## config.mk

```make
export PLATFORM = ihp-sg13g2
export DESIGN_NAME = sr_latch_input_conditioner
export DESIGN_NICKNAME = d
export VERILOG_FILES = /design/src/rtl/sr_latch_input_conditioner.sv
export SDC_FILE = /design/constraint.sdc
export NUM_CORES = 1
export LEC_CHECK = 0
export ABC_AREA = 1
export BUFFER_PORTS_ARGS = -buffer_cell sg13g2_buf_4
export CAP_MARGIN = 20
export CELL_PAD_IN_SITES_DETAIL_PLACEMENT = 1
export CELL_PAD_IN_SITES_GLOBAL_PLACEMENT = 1
export CORE_AREA = 30 30 93 96
export CTS_BUF_LIST = sg13g2_buf_8
export DETAILED_ROUTE_END_ITERATION = 8
export DIE_AREA = 0 0 123 126
export PLACE_DENSITY = 0.81
export SLEW_MARGIN = 5
export SYNTH_ARGS = -nofsm -noshare
export SYNTH_HDL_FRONTEND = slang
export SYNTH_SLANG_ARGS = --single-unit
```

## constraint.sdc

```tcl
create_clock -name i_clk -period 1 [get_ports i_clk]
set_input_delay 0.2 -clock i_clk [delete_from_list [all_inputs] [get_ports i_clk]]
set_output_delay 0.2 -clock i_clk [all_outputs]
set_load 0.02 [all_outputs]
```

## src/rtl/sr_latch_input_conditioner.sv

```systemverilog
// Synchronises and debounces two raw push-buttons and shapes each accepted press
// into a fixed-width, mutually exclusive active-low strobe for a NAND SR latch.
module sr_latch_input_conditioner #(
    parameter int DEBOUNCE_CYCLES = 4,
    parameter int PULSE_WIDTH     = 3,
    parameter int GAP_CYCLES      = 2
) (
    input  logic i_clk,
    input  logic i_rst,
    input  logic i_btn_set,
    input  logic i_btn_reset,
    output logic o_S_n,
    output logic o_R_n,
    output logic o_set_db,
    output logic o_reset_db,
    output logic o_busy,
    output logic o_conflict
);

    localparam int DBW  = $clog2(DEBOUNCE_CYCLES + 1);
    localparam int PMAX = (PULSE_WIDTH > GAP_CYCLES) ? PULSE_WIDTH : GAP_CYCLES;
    localparam int PCW  = (PMAX > 1) ? $clog2(PMAX) : 1;

    typedef enum logic [1:0] {
        IDLE,
        PULSE_S,
        PULSE_R,
        GAP
    } state_t;

    // Bit 0 carries the set channel, bit 1 the reset channel.
    logic [1:0]     r_sync1;
    logic [1:0]     r_sync2;
    logic [1:0]     r_db;
    logic [1:0]     r_dbPrev;
    logic [DBW-1:0] r_dbCnt [2];

    state_t         r_state;
    state_t         w_nextState;
    logic [PCW-1:0] r_pcnt;
    logic [PCW-1:0] w_nextPcnt;
    logic           r_sN;
    logic           r_rN;
    logic           w_riseSet;
    logic           w_riseReset;
    logic           w_conflict;

    // A level change is accepted only once the counter has already reached the
    // threshold and the synchronised input still disagrees with the debounced level.
    always_ff @(posedge i_clk) begin
        if (i_rst) begin
            r_sync1  <= '0;
            r_sync2  <= '0;
            r_db     <= '0;
            r_dbPrev <= '0;
            for (int i = 0; i < 2; i++) begin
                r_dbCnt[i] <= '0;
            end
        end else begin
            r_sync1  <= {i_btn_reset, i_btn_set};
            r_sync2  <= r_sync1;
            r_dbPrev <= r_db;
            for (int i = 0; i < 2; i++) begin
                if (r_sync2[i] == r_db[i]) begin
                    r_dbCnt[i] <= '0;
                end else if (r_dbCnt[i] == DBW'(DEBOUNCE_CYCLES)) begin
                    r_db[i]    <= r_sync2[i];
                    r_dbCnt[i] <= '0;
                end else begin
                    r_dbCnt[i] <= r_dbCnt[i] + DBW'(1);
                end
            end
        end
    end

    assign w_riseSet   = r_db[0] & ~r_dbPrev[0];
    assign w_riseReset = r_db[1] & ~r_dbPrev[1];

    // Rises arriving outside IDLE are simply ignored; reset wins a simultaneous press.
    always_comb begin
        w_nextState = r_state;
        w_nextPcnt  = r_pcnt;
        w_conflict  = 1'b0;
        case (r_state)
            IDLE: begin
                if (w_riseReset) begin
                    w_nextState = PULSE_R;
                    w_nextPcnt  = PCW'(PULSE_WIDTH - 1);
                    w_conflict  = w_riseSet;
                end else if (w_riseSet) begin
                    w_nextState = PULSE_S;
                    w_nextPcnt  = PCW'(PULSE_WIDTH - 1);
                end
            end
            PULSE_S, PULSE_R: begin
                if (r_pcnt == '0) begin
                    w_nextState = GAP;
                    w_nextPcnt  = PCW'(GAP_CYCLES - 1);
                end else begin
                    w_nextPcnt = r_pcnt - PCW'(1);
                end
            end
            GAP: begin
                if (r_pcnt == '0) begin
                    w_nextState = IDLE;
                end else begin
                    w_nextPcnt = r_pcnt - PCW'(1);
                end
            end
            default: begin
                w_nextState = IDLE;
            end
        endcase
    end

    // Outputs are registered from the next state so the latch inputs never glitch.
    always_ff @(posedge i_clk) begin
        if (i_rst) begin
            r_state <= IDLE;
            r_pcnt  <= '0;
            r_sN    <= 1'b1;
            r_rN    <= 1'b1;
        end else begin
            r_state <= w_nextState;
            r_pcnt  <= w_nextPcnt;
            r_sN    <= (w_nextState != PULSE_S);
            r_rN    <= (w_nextState != PULSE_R);
        end
    end

    assign o_S_n      = r_sN;
    assign o_R_n      = r_rN;
    assign o_set_db   = r_db[0];
    assign o_reset_db = r_db[1];
    assign o_busy     = (r_state != IDLE);
    assign o_conflict = w_conflict;

endmodule

```

## ihp-sg13g2_excerpts/config.mk

```make
# Some lines of ihp-sg13g2/config.mk
# The design's config.mk overrides what is set with ?=.
export DONT_USE_CELLS += \
sg13g2_lgcp_1 \
sg13g2_sighold \
sg13g2_slgcp_1 \
sg13g2_dfrbp_2
export MIN_ROUTING_LAYER    ?= Metal2
export MAX_ROUTING_LAYER    ?= Metal5
```

## ihp-sg13g2_excerpts/tech.lef

```lef
# Some lines of ihp-sg13g2/lef/sg13g2_tech.lef
LAYER Metal2
  TYPE ROUTING ;
  DIRECTION VERTICAL ;
  PITCH 0.48 ;
  WIDTH 0.20 ;
END Metal2
LAYER Metal3
  TYPE ROUTING ;
  DIRECTION HORIZONTAL ;
  PITCH 0.42 ;
  WIDTH 0.20 ;
END Metal3
LAYER Metal4
  TYPE ROUTING ;
  DIRECTION VERTICAL ;
  PITCH 0.48 ;
  WIDTH 0.20 ;
END Metal4
LAYER Metal5
  TYPE ROUTING ;
  DIRECTION HORIZONTAL ;
  PITCH 0.42 ;
  WIDTH 0.20 ;
END Metal5
# Some lines of ihp-sg13g2/lef/sg13g2_stdcell.lef
SITE CoreSite
  CLASS CORE ;
  SIZE 0.48 BY 3.78 ;
END CoreSite
```

## ihp-sg13g2_excerpts/setRC.tcl

```tcl
# Some lines of ihp-sg13g2/setRC.tcl
# kohm/um and pF/um, for estimates until the routed wires are extracted.
set_layer_rc -layer Metal2 -resistance 2.53519E-03 -capacitance 1.69121E-04
set_layer_rc -layer Metal3 -resistance 1.54329E-03 -capacitance 1.82832E-04
set_layer_rc -layer Metal4 -resistance 6.31424E-04 -capacitance 1.66454E-04
set_layer_rc -layer Metal5 -resistance 6.84051E-04 -capacitance 8.57431E-05
set_wire_rc -signal -resistance 2.07259E-03 -capacitance 1.73072E-04
set_wire_rc -clock -resistance 2.48603E-03 -capacitance 1.44812E-04
```

## ihp-sg13g2_excerpts/cells.lib

```liberty
/* An excerpt, not the whole library; the values are those that the flow read. It holds, for a
   selection of cell families, the type with the most instances after synthesis of run 1. It also
   covers part of the worst setup path after synthesis of run 1. Some of that path's arcs have their
   delay table, in full. The other tables are samples, cut to their first index points. Everything
   else is left out. */
/* ihp-sg13g2/lib/sg13g2_stdcell_typ_1p20V_25C.lib */
library (sg13g2_stdcell_typ_1p20V_25C) {
  delay_model : table_lookup;
  capacitive_load_unit (1,pf);
  leakage_power_unit : "1pW";
  time_unit : "1ns";
  voltage_unit : "1V";
  nom_temperature : 25;
  nom_voltage : 1.2;
  operating_conditions (sg13g2_stdcell_typ_1p20V_25C) {
    process : 1;
    temperature : 25;
    voltage : 1.2;
  }
  lu_table_template (TIMING_DELAY_7x7ds1) {
    variable_1 : input_net_transition;
    variable_2 : total_output_net_capacitance;
  }
  power_lut_template (passive_POWER_7x1ds1) {
    variable_1 : input_transition_time;
  }
  cell (sg13g2_dfrbpq_1) {
    area : 48.9888;
    cell_leakage_power : 510.516;
    pin (Q) {
      direction : "output";
      function : "IQ";
      max_capacitance : 0.3;
    }
    pin (CLK) {
      direction : "input";
      capacitance : 0.00276968;
      rise_capacitance : 0.00296935;
      fall_capacitance : 0.00253673;
      internal_power () {
        rise_power (passive_POWER_7x1ds1) {
          index_1 ("0.0186, 0.0966, 0.174");
          values ( \
            "0.0110468, 0.0106605, 0.0106869" \
          );
        }
      }
    }
    pin (D) {
      direction : "input";
      capacitance : 0.00141962;
      rise_capacitance : 0.00140953;
      fall_capacitance : 0.00142972;
    }
    pin (RESET_B) {
      direction : "input";
      capacitance : 0.00508666;
      rise_capacitance : 0.00509659;
      fall_capacitance : 0.00507838;
    }
    ff (IQ,IQN) {
      clear : "RESET_B'";
      clocked_on : "CLK";
      next_state : "D";
    }
  }
  cell (sg13g2_inv_1) {
    area : 5.4432;
    cell_leakage_power : 63.0032;
    pin (Y) {
      direction : "output";
      function : "!(A)";
      max_capacitance : 0.3;
      timing () {
        related_pin : "A";
        timing_sense : negative_unate;
        timing_type : combinational;
        cell_fall (TIMING_DELAY_7x7ds1) {
          index_1 ("0.0186, 0.0966, 0.174, 0.3294, 0.6408, 1.263, 2.5074");
          index_2 ("0.001, 0.0234, 0.039, 0.0648, 0.108, 0.18, 0.3");
          values ( \
            "0.0198838, 0.0721482, 0.106608, 0.163526, 0.258838, 0.417664, 0.68239", \
            "0.0396842, 0.11785, 0.155482, 0.21366, 0.309006, 0.467732, 0.732414", \
            "0.0504068, 0.151895, 0.196172, 0.259858, 0.357974, 0.517016, 0.781368", \
            "0.0639681, 0.20284, 0.259958, 0.33725, 0.447722, 0.613551, 0.87889", \
            "0.0825663, 0.278092, 0.355484, 0.457674, 0.59548, 0.788178, 1.07181", \
            "0.10692, 0.382434, 0.493138, 0.633677, 0.820791, 1.06594, 1.40599", \
            "0.138582, 0.518518, 0.678865, 0.883179, 1.1421, 1.4823, 1.92415" \
          );
        }
      }
    }
    pin (A) {
      direction : "input";
      capacitance : 0.00286745;
      rise_capacitance : 0.0029192;
      fall_capacitance : 0.00281571;
    }
  }
  cell (sg13g2_nand2_1) {
    area : 7.2576;
    cell_leakage_power : 81.2456;
    pin (Y) {
      direction : "output";
      function : "!(A*B)";
      max_capacitance : 0.3;
    }
    pin (A) {
      direction : "input";
      capacitance : 0.00288593;
      rise_capacitance : 0.00292764;
      fall_capacitance : 0.00284422;
    }
    pin (B) {
      direction : "input";
      capacitance : 0.00297812;
      rise_capacitance : 0.00309603;
      fall_capacitance : 0.0028602;
    }
  }
  cell (sg13g2_nor2_1) {
    area : 7.2576;
    cell_leakage_power : 82.9235;
    pin (Y) {
      direction : "output";
      function : "!(A+B)";
      max_capacitance : 0.3;
    }
    pin (A) {
      direction : "input";
      capacitance : 0.00304068;
      rise_capacitance : 0.00301218;
      fall_capacitance : 0.00306918;
    }
    pin (B) {
      direction : "input";
      capacitance : 0.00291906;
      rise_capacitance : 0.00299277;
      fall_capacitance : 0.00284534;
    }
  }
  cell (sg13g2_nor3_1) {
    area : 9.072;
    pin (Y) {
      direction : "output";
      function : "!(A+B+C)";
      max_capacitance : 0.3;
      timing () {
        related_pin : "C";
        timing_sense : negative_unate;
        timing_type : combinational;
        cell_rise (TIMING_DELAY_7x7ds1) {
          index_1 ("0.0186, 0.0966, 0.174, 0.3294, 0.6408, 1.263, 2.5074");
          index_2 ("0.001, 0.0234, 0.039, 0.0648, 0.108, 0.18, 0.3");
          values ( \
            "0.05497, 0.255903, 0.392517, 0.618077, 0.995398, 1.62475, 2.67217", \
            "0.079928, 0.28532, 0.42247, 0.648649, 1.02742, 1.6559, 2.70405", \
            "0.0963977, 0.315647, 0.452484, 0.678887, 1.0568, 1.68655, 2.73439", \
            "0.11943, 0.375461, 0.516709, 0.74326, 1.12112, 1.75048, 2.79877", \
            "0.152682, 0.473243, 0.633798, 0.873176, 1.25466, 1.88333, 2.93113", \
            "0.200094, 0.611651, 0.809913, 1.09075, 1.50509, 2.14683, 3.19143", \
            "0.268871, 0.802406, 1.05985, 1.41127, 1.91209, 2.6306, 3.7215" \
          );
        }
      }
    }
    pin (A) {
      direction : "input";
      capacitance : 0.00301098;
      rise_capacitance : 0.00297013;
      fall_capacitance : 0.00305182;
    }
    pin (B) {
      direction : "input";
      capacitance : 0.00302226;
      rise_capacitance : 0.00301265;
      fall_capacitance : 0.00303188;
    }
    pin (C) {
      direction : "input";
      capacitance : 0.00289876;
      rise_capacitance : 0.00297618;
      fall_capacitance : 0.00282134;
    }
  }
}
```

# == Word level (Yosys, flattened, before mapping) ==
# Memories as Yosys holds them, arrays and structs flattened.
# Cells that the tools add are included.
# op_classes
n_addsub,3
muxes,42
n_reduce_logical,7
n_eq_ne,11
bitwise,12
# op_table
op,count
$mux W1,26
$mux W3,6
$mux W2,8
$pmux W2 S3,2
$add A3 B1 Y3 const B,2
$eq A3 B3 Y1 const B,2
$or A1 B1 Y1,6
$reduce_and A2 Y1,3
$eq A2 B2 Y1 const B,2
$logic_not A2 Y1,2
$ne A2 B2 Y1 const B,2
$not A1 Y1,4
$ne A3 B3 Y1 const B,1
$and A1 B1 Y1,2
$eq A1 B1 Y1,2
$eq A2 B1 Y1 const B,1
$ne A2 B1 Y1 const B,1
$reduce_bool A2 Y1,1
$reduce_or A2 Y1,1
$sub A2 B1 Y2 const B,1
# totals
ram_bits,6
input_bits,4
register_bits,14
n_memories,1
# mem_list
name,words,word_bits,rd,rd_ports_with_merged_regs,wr,line,source
r_dbCnt,2,3,2,0,2,36,logic [DBW-1:0] r_dbCnt [2];

# == Longest topological paths before layout ==
# Gate-level depths: netlist of run 1.
# logic_depth
word_depth,7
depth_mapped,7
depth_no_buf,7

# == Worst setup path after synthesis of run 1 ==
# Ideal clock, no wire load.
# synth_path
path_type,register -> output
from,reg r_state[0]
to,out o_conflict
n_path_buf,0
path_stages_with_launch,4
required_time_ps,800
t_arrival_ps,629
setup_slack_ps,171
path_cell_list,dfrbpq_1 > nor2_2 > inv_1 > nor3_1
# synth_between
elab_chain_len,2
# synth_rtl
item,line,source
"start, declared",38,state_t r_state;
"start signal, assigned",124,r_state <= w_nextState;
$logic_not A2 Y1,84,case (r_state)
$mux W1,84,
"end, declared",17,output logic o_conflict
# No other way between the ends.

# == Final worst setup path of run 1 ==
# layout_path
from,reg r_db[0]
to,out o_conflict
# layout_between
elab_chain_len,3
# layout_rtl
item,line,source
"start, declared",34,logic [1:0] r_db;
"start signal, assigned by index",67,r_db[i] <= r_sync2[i];
$and A1 B1 Y1,76,assign w_riseSet = r_db[0] & ~r_dbPrev[0];
$mux W1,86,if (w_riseReset) begin
$mux W1,84,
# No other way between the ends.

# == The excerpt's cells in the synthesized netlist of run 1 ==
# synth_cells_by_type
cell,count,total_area_um2
dfrbpq_1,20,979.8
nand2_1,12,87.1
nor2_1,11,79.8
inv_1,9,49.0
nor3_1,3,27.2
other types (13),34,330.2
all cells,89,1553.1

# == Worst setup path after synthesis of run 1, arc by arc ==
# Ideal clock, no wire load.
# synth_launch
path_type,register -> output
launch_clk_at_ns,0.0000
# synth_path_arcs
cell,pins,edges,input_slew_ns,fanout,load_pF,cell_delay_ns
dfrbpq_1,CLK to Q,rise to fall,0.0000,4,0.0138,0.1767
nor2_2,A to Y,fall to rise,0.0513,5,0.0152,0.0935
inv_1,A to Y,rise to fall,0.0843,2,0.0228,0.1087
nor3_1,C to Y,fall to rise,0.0851,1,0.0200,0.2499
# synth_path_end
t_arrival_ns,0.6288
required_time_ns,0.8000
setup_slack_ns,0.1712

==> impl_metrics.csv, run 1 <==
group,metric,value,unit
yosys,synthMuxAreaShare,0,%
power_and_ir_drop,power,1.84,mW
placement,placed_cell_area,1820,sq um
yosys,yosysSeqAreaShare,63.1,%
sta,setup_violations,0,
sta,fmax,1.03,GHz
setup_path,crit_fanout,5,
job,drv_cap,0,
die,row_count,17,
layout,fin_area,1960,sq um
clock_tree,cts_buffer_depth,2,
drt,routed_wl,2.41,mm
yosys,synth_comb_area_leader,"simple AND/OR/NAND/NOR gates",
status,outcome,"finished, final reports clean",
die,die_w,123,um
yosys,syn_area,1550,sq um
yosys,synthSimpleGateAreaFrac,24.8,%
yosys,synth_xor_area_share,2.80,%
setup_path,crit_path_start_kind,"flip-flop",
layout,finalNetCount,130,
sta,finalCritPeriodShare,97.0,%
sta,fanout_violations,0,
yosys,ys.flop_type,"dfrbpq_1",
die,dieArea,15500,sq um
setup_path,worstPathArrival,0.77,ns
placement,hpwl,1.89,mm
die,initial_core_util,38.7,%
drt,wl_per_cell,19.5,um
yosys,synth.most_common_cell,"dfrbpq_1",
die,tap_cells,0,
yosys,synth_cells,89,
layout,utilization,48.9,%
yosys,synth_seq_cells,20,
drt,routed_via_density,4.80,
placement,portBuffers,9,
global_routing,grt_max_degree,8,
yosys,yosys_warnings,1,
yosys,yosys-top-cells-count,"20 x dfrbpq_1, 12 x nand2_1, 11 x nor2_1",
global_routing,grt_pass1_wl,3.84,mm
sta,clock_skew,0.000511,ns
yosys,synth_top_area_cell,"dfrbpq_1",
drt,postRouteAntennaNets,0,
setup_path,crit_required,0.80,ns
global_routing,grt_pass1_vias,647,
sta,finalHoldViolations,0,
global_routing,grt_usage,2.35,%
placement,post-place-ws,0.141,ns
die,num_io_pins,10,
sta,tns,0,ns
yosys,synth_area_leaders,"dfrbpq_1 63%, nand2_1 5.6%, nor2_1 5.1%, nand3_1 3.5%, nor2b_1 3.5%",
layout,drive_gt1_share,16.9,%
yosys,synth_compound_area_share,4.67,%
clock_tree,cts.sinks,20,
clock_tree,clockRootBuffer,"buf_8",
layout,diodes,0,
sta,drv_slew,0,
worst_hold_path,holdCritPathClass,"input pin to flip-flop",
power_and_ir_drop,peakVddDrop,4.26,mV
power_and_ir_drop,leakage,125,nW
sta,post-route-min-period,0.970,ns
sta,tightest_slew,0.178,ns
clock_tree,htreeDepth,2,
layout,syn_to_final_growth,26.2,%
clock_tree,path_clk_slew,0.02,ns
clock_tree,clk_latency,0.14,ns
drt,vias,595,
drt,first_pass_iters,3,
die,core,4010,sq um
drt,drc,0,
clock_tree,cts_tree,"built",
yosys,yosysUniqueCellTypes,18,
drt,drt-initial-drc-count,26,
placement,gp_congestion,0.494,
clock_tree,cts_buffers,5,
power_and_ir_drop,power_density,938,nW/um^2
setup_path,worstSetupEndpointType,"output pin",
global_routing,gr-total-overflow,0,
sta,layout_setup_ws,0.0301,ns
global_routing,antenna_found_initial,0,
yosys,syn_area_per_cell,17.5,sq um
setup_path,criticalPathCategory,"flip-flop to output pin",
yosys,synth.top_cell.area_share,63.1,%
die,die_h,126,um
sta,relSlewSlack,92.9,%
## per-layer routing
metal / vias to the layer above / wire length [um] / track usage, %
Metal2: 243 / 1410 / 5.92
Metal5: - / 0 / 0
Metal4: 0 / 14 / 0
Metal3: 4 / 990 / 3.76
Metal1: 348 / - / -
## report_power, final
group,internal [mW],switching [mW]
combinational,0.0567,0.0804
sequential,1.12,0.0148
clock,0.368,0.197
## final cells by class
type / count / area (sq um)
fill: 278 / 2050
sequential: 20 / 980
multi-input combinational: 57 / 508
timing repair buffer: 12 / 152
tie: 20 / 145
clock buffer: 5 / 118
inverter: 10 / 56.2
## sequential cells by signal, summed over array words and instances (netlist names)
| name | cells |
|---|---|
| r_dbCnt | 6 |
| r_pcnt | 2 |
| r_dbPrev | 2 |
| o_S_n | 1 |
| r_sync1 | 2 |
| r_state | 2 |
| o_R_n | 1 |
| r_db | 2 |
| r_sync2 | 2 |
## path summary, 6_finish.rpt
path	from	end	slack, ns	cells past startpoint
max	r_db[0]$_SDFFE_PP0P_	o_conflict	0.03	3
min	i_rst	r_sync1[0]$_SDFF_PP0_	0.21	2
max reg2reg	r_state[1]$_SDFF_PP0_	r_state[0]$_SDFF_PP0_	0.17	7
min reg2reg	r_sync1[1]$_SDFF_PP0_	r_sync2[1]$_SDFF_PP0_	0.26	1
## cells by family after synthesis
logic type / count (synthesis)
AND/OR/NAND/NOR: 46
flip-flops: 20
buffers and inverters: 11
AO/OA/AOI/OAI: 8
XOR/XNOR: 3
other: 1
## timing repair
action / in CTS / in global routing
setup buffers: 0 / 2
hold buffers: 0 / 0
resized for setup: 0 / 1
setup endpoints to repair: 0 / 1
endpoints found under the hold margin: 0 / 0
## cells in the final DEF, fill, tap and decap left out, drive strengths merged
master	count
nor3	3
nand2b	1
or2	2
tiehi	20
o21ai	3
nand3	6
dfrbpq	20
xor2	2
inv	10
a21oi	5
buf	17
xnor2	1
nor2	13
nand2	15
nor2b	6
## per-stage QoR
step,std cells,hold slack [ns]
floorplan,108,0.245
global placement,117,0.249
detailed placement,117,0.254
CTS,122,0.204
global route,124,0.209
finish,124,0.210
## critical path: stages, from the launching register on
cell and delay (ns):
dfrbpq_1 0.23, nand2_1 0.15, nor3_2 0.12, buf_4 0.13
No activity file was read; power rests on OpenSTA's default activity.
==> inputs of run 2 (changes only) <==
ABC_AREA = unset   (was 1)
PLACE_DENSITY = 0.83   (was 0.81)
==> impl_metrics.csv, run 2 <==
group,metric,value,unit
sta,fanout_violations,0,
worst_hold_path,holdCritPathClass,"input pin to flip-flop",
worst_hold_path,hold_path_depth,2,
yosys,synth_top_area_cell,"dfrbpq_1",
yosys,ys.flop_type,"dfrbpq_1",
yosys,synthSimpleGateAreaFrac,24.6,%
die,die_w,123,um
clock_tree,cts_tree,"built",
setup_path,criticalPathCategory,"flip-flop to output pin",
clock_tree,cts.sinks,20,
die,core,4010,sq um
layout,instances_no_fill,125,
setup_path,crit_fanout,7,
die,die_h,126,um
yosys,synthMuxAreaShare,0,%
sta,clock_skew,0.00179,ns
yosys,synth.most_common_cell,"dfrbpq_1",
setup_path,crit_start,"r_state[0]$_SDFF_PP0_",
sta,rsz0062_at_grt,"no",
layout,syn_to_final_growth,26.8,%
yosys,yosys_warnings,1,
sta,hold_slack,0.210,ns
power_and_ir_drop,peakVddDrop,8.81,mV
power_and_ir_drop,leakage,118,nW
sta,tightest_slew,0.162,ns
layout,fin_area,2080,sq um
global_routing,antenna_found_initial,0,
global_routing,gr-total-overflow,0,
sta,fmax,1.06,GHz
die,tap_cells,0,
layout,regArea,982,sq um
placement,place_inst,119,
drt,wl_metal2,1.63,mm
yosys,synth_comb_area_leader,"simple AND/OR/NAND/NOR gates",
drt,metal3_length,1.07,mm
yosys,syn_area,1640,sq um
sta,finalHoldViolations,0,
die,initial_core_util,40.9,%
global_routing,grt_pass1_wl,4.37,mm
yosys,synth_compound_area_share,9.97,%
yosys,syn_area_per_cell,19.1,sq um
layout,drive_gt1_share,16.0,%
sta,setup_violations,0,
yosys,synth_seq_cells,20,
clock_tree,cts_buffers,5,
setup_path,r2r-end,"r_pcnt[1]$_SDFFE_PP0P_",
layout,utilization,51.8,%
placement,placed_cell_area,1940,sq um
placement,portBuffers,9,
die,row_count,17,
drt,postRouteAntennaNets,0,
sta,finalCritPeriodShare,94.1,%
job,drv_cap,0,
die,num_io_pins,10,
clock_tree,postCtsHoldBufs,0,
setup_path,rrSetupSlack,0.21,ns
yosys,synth_xor_area_share,4.43,%
worst_hold_path,min_to,"r_sync1[0]$_SDFF_PP0_",
layout,diodes,0,
setup_path,r2r_cells,4,
sta,post-route-min-period,0.941,ns
drt,routed.top_layer,"Metal4",
die,dieArea,15500,sq um
layout,layout_commonest_cell,"tiehi",
layout,multi_input_comb_area,646,sq um
setup_path,reg2reg_from,"r_db[1]$_SDFFE_PP0P_",
placement,post-place-ws,0.105,ns
yosys,yosysSeqAreaShare,59.8,%
status,outcome,"finished, final reports clean",
yosys,yosysUniqueCellTypes,21,
power_and_ir_drop,power_density,892,nW/um^2
drt,routed_wl,2.71,mm
clock_tree,htreeDepth,2,
yosys,yosys-top-cells-count,"20 x dfrbpq_1, 11 x nor2b_1, 8 x o21ai_1",
layout,regMostFlops,"r_dbCnt",
power_and_ir_drop,power,1.85,mW
sta,layout_setup_ws,0.0592,ns
yosys,synth_cells,86,
drt,drt-initial-drc-count,35,
layout,final_cell_mix,"20 x tiehi, 19 x dfrbpq_1, 11 x nor2b_1, 9 x buf_4, 8 x o21ai_1",
sta,tns,0,ns
setup_path,worstSetupEndpointType,"output pin",
layout,largest_reg_flops,6,
global_routing,grt_pass1_vias,703,
global_routing,grt_max_degree,9,
clock_tree,path_clk_slew,0.02,ns
drt,drc,0,
drt,wl_per_cell,21.7,um
yosys,synth_area_leaders,"dfrbpq_1 60%, nor2b_1 6.1%, o21ai_1 4.4%, a21oi_1 3.9%, nand2b_1 3.9%",
sta,relSlewSlack,93.6,%
worst_hold_path,holdCritStartpoint,"i_btn_set",
placement,hpwl,2.14,mm
placement,gp_congestion,0.488,
drt,wl_metal4,11,um
drt,vias,665,
clock_tree,clockRootBuffer,"buf_8",
layout,finalNetCount,131,
global_routing,grt_usage,2.58,%
clock_tree,clk_latency,0.14,ns
setup_path,crit_path_start_kind,"flip-flop",
clock_tree,cts_buffer_depth,2,
setup_path,crit_required,0.80,ns
yosys,synth.top_cell.area_share,59.8,%
sta,drv_slew,0,
drt,routed_via_density,5.32,
drt,first_pass_iters,4,
layout,num-fill-cells,279,
setup_path,worstPathArrival,0.74,ns
==> run 2: cell types whose count changed after synthesis, sizes merged, moves of 3 or more <==
cell    previous run  this run
nand2             15         2
inv               10         1
nand2b             1         9
nor2              13         6
nand3              6         0
nor2b              6        11
o21ai              3         8
nand3b             0         4
nor3               3         6
==> run 2: cell type report <==
cell class,instances,area share (%)
Sequential cell,20,47.2
Multi-Input combinational cell,63,31.1
Timing Repair Buffer,16,8.73
Tie cell,20,6.99
Clock buffer,5,5.68
Inverter,1,0.262
==> run 2: kinds of logic (layout without fill, tap and decap cells) <==
| logic type | after synthesis | after routing |
|---|---|---|
| XOR/XNOR | 5 | 5 |
| AO/OA/AOI/OAI | 17 | 17 |
| other | 1 | 20 |
| flip-flops | 20 | 20 |
| buffers and inverters | 2 | 22 |
| AND/OR/NAND/NOR | 41 | 41 |
==> run 2: how the worst max path moves through the flow <==
stage | cells after the start | end | slack [ns]
2_1_floorplan | 3 | o_conflict | 0.09
3_3_place_gp | 4 | o_conflict | 0.16
3_5_place_dp | 4 | o_conflict | 0.10
4_1_cts | 4 | o_conflict | 0.02
5_1_grt | 4 | o_conflict | 0.008
6_report | 4 | o_conflict | 0.06
==> run 2: timing repair <==
| item | CTS | global route |
|---|---|---|
| setup buffers | 1 | 0 |
| pin swaps | 1 | 0 |
| setup endpoints to repair | 1 | 1 |
| gates resized for setup | 0 | 2 |
==> run 2: critical path: stages, from the launching register on <==
cell      delay [ns]
dfrbpq_2        0.21
nor2_2          0.08
inv_1           0.08
nor3_2          0.10
buf_4           0.12
==> run 2: power breakdown <==
group          total, mW  internal, mW  switching [mW]
combinational      0.145        0.0638          0.0816
clock              0.567         0.368           0.200
sequential          1.14          1.12          0.0221
total               1.85          1.55           0.303
==> run 2: layer usage <==
metal | vias up | track usage (%)
Metal5 | - | 0
Metal4 | 0 | 0
Metal3 | 4 | 3.76
Metal2 | 291 | 6.99
Metal1 | 370 | -
==> inputs of run 3 (changes only) <==
REMOVE_ABC_BUFFERS = 1   (was unset)
==> impl_metrics.csv, run 3 (same netlist as run 2, synthesis figures left out) <==
group,metric,value,unit
status,outcome,"finished, final reports clean",
die,row_count,17,
drt,drt-initial-drc-count,28,
setup_path,crit_required,0.80,ns
setup_path,cpMaxStageDelayCell,"nand2b_1",
power_and_ir_drop,leakage,118,nW
clock_tree,path_clk_slew,0.02,ns
layout,multi_input_comb_area,646,sq um
sta,fanout_violations,0,
layout,regArea,982,sq um
setup_path,path_buf_inv,1,
layout,drive_gt1_share,16.0,%
sta,fmax,1.07,GHz
global_routing,grt_pass1_vias,724,
setup_path,crit_chain,"nand2b_1 -> nor3_2 -> buf_4",
clock_tree,cts_tree,"built",
drt,wl_per_cell,21.7,um
sta,tightest_slew,0.161,ns
die,num_io_pins,10,
global_routing,gr-total-overflow,0,
sta,finalCritPeriodShare,93.8,%
worst_hold_path,holdCritPathClass,"input pin to flip-flop",
layout,largest_reg_flops,6,
global_routing,grt_max_degree,9,
sta,setup_violations,0,
drt,routed_wl,2.71,mm
sta,tns,0,ns
setup_path,crit_fanout,5,
drt,routed_via_density,5.32,
layout,regMostFlops,"r_dbCnt",
global_routing,antenna_found_initial,0,
clock_tree,clk_latency,0.14,ns
sta,finalHoldViolations,0,
placement,gp_congestion,0.489,
clock_tree,cts.sinks,20,
sta,relSlewSlack,93.6,%
setup_path,critical-path-max-stage-delay,0.18,ns
die,die_w,123,um
power_and_ir_drop,peakVddDrop,4.14,mV
sta,layout_setup_ws,0.0625,ns
placement,post-place-ws,0.0889,ns
placement,placed_cell_area,1940,sq um
job,drv_cap,0,
worst_hold_path,holdCritStartpoint,"i_btn_reset",
die,die_h,126,um
global_routing,grt_pass1_wl,4.40,mm
drt,postRouteAntennaNets,0,
die,tap_cells,0,
drt,vias,665,
sta,rsz0062_at_grt,"no",
clock_tree,cts_buffers,5,
worst_hold_path,min_to,"r_sync1[1]$_SDFF_PP0_",
setup_path,r2r-end,"r_dbCnt[1][2]$_SDFF_PN0_",
setup_path,worstSetupEndpointType,"output pin",
clock_tree,htreeDepth,2,
layout,num-fill-cells,275,
die,dieArea,15500,sq um
placement,portBuffers,9,
sta,drv_slew,0,
sta,post-route-min-period,0.938,ns
clock_tree,clockRootBuffer,"buf_8",
setup_path,worstPathArrival,0.74,ns
clock_tree,postCtsHoldBufs,0,
placement,hpwl,2.15,mm
layout,utilization,51.8,%
setup_path,crit_path_start_kind,"flip-flop",
die,initial_core_util,40.9,%
layout,layout_commonest_cell,"tiehi",
drt,first_pass_iters,4,
global_routing,grt_usage,2.67,%
power_and_ir_drop,power_density,889,nW/um^2
setup_path,criticalPathCategory,"flip-flop to output pin",
setup_path,rrSetupSlack,0.23,ns
setup_path,cpLargestDelayFamily,"simple AND/OR/NAND/NOR gates",
layout,diodes,0,
layout,syn_to_final_growth,26.8,%
layout,finalNetCount,131,
layout,fin_area,2080,sq um
layout,final_cell_mix,"20 x tiehi, 19 x dfrbpq_1, 11 x nor2b_1, 9 x buf_4, 8 x o21ai_1",
sta,clock_skew,0.000699,ns
clock_tree,cts_buffer_depth,2,
die,core,4010,sq um
setup_path,reg2reg_from,"r_db[1]$_SDFFE_PP0P_",
setup_path,r2r_cells,4,
drt,drc,0,
worst_hold_path,hold_path_depth,2,
## run 3: cell counts in the layout (fill, tap and decap cells not counted)
No cell type changed its count.
## run 3: worst max path at each step
stage,slack [ns],depth (start not counted),to,startpoint
final,0.06,3,o_conflict,r_dbPrev[1]$_SDFF_PP0_
after global routing,0.01,4,o_conflict,r_state[0]$_SDFF_PP0_
after CTS,0.01,3,o_conflict,r_db[0]$_SDFFE_PP0P_
after detailed placement,0.09,4,o_conflict,r_state[0]$_SDFF_PP0_
after global placement,0.15,4,o_conflict,r_state[0]$_SDFF_PP0_
after floorplan,0.09,3,o_conflict,r_state[1]$_SDFF_PP0_
## run 3: repair_timing
item,in CTS,in global routing
setup buffers,1,1
setup endpoints to repair,1,1
pin swaps,1,0
resized for setup,1,1
## run 3: stage by stage
step | power, mW | instances | hold slack (ns)
floorplan | 1.23 | 104 | 0.243
global placement | 1.27 | 118 | 0.249
detailed placement | 1.28 | 118 | 0.250
CTS | 1.86 | 124 | 0.207
global route | 1.91 | 125 | 0.203
finish | 1.85 | 125 | 0.211
## run 3: per-layer routing
metal / track usage [%] / up-vias / wire length, um
Metal5: 0 / - / 0
Metal4: 0 / 0 / 84
Metal3: 3.94 / 10 / 1090
Metal2: 7.17 / 284 / 1540
Metal1: - / 371 / -
## run 3: layout make-up
type                    count  area share (%)
inverters                   1           0.262
repair buffers             16            8.73
clock buffers               5            5.68
tie cells                  20            6.99
flip-flops and latches     20            47.2
multi-input cells          63            31.1
## run 3: report_power, final
group / switching (mW) / internal (mW)
sequential: 0.0222 / 1.12
clock: 0.197 / 0.367
combinational: 0.0776 / 0.0644
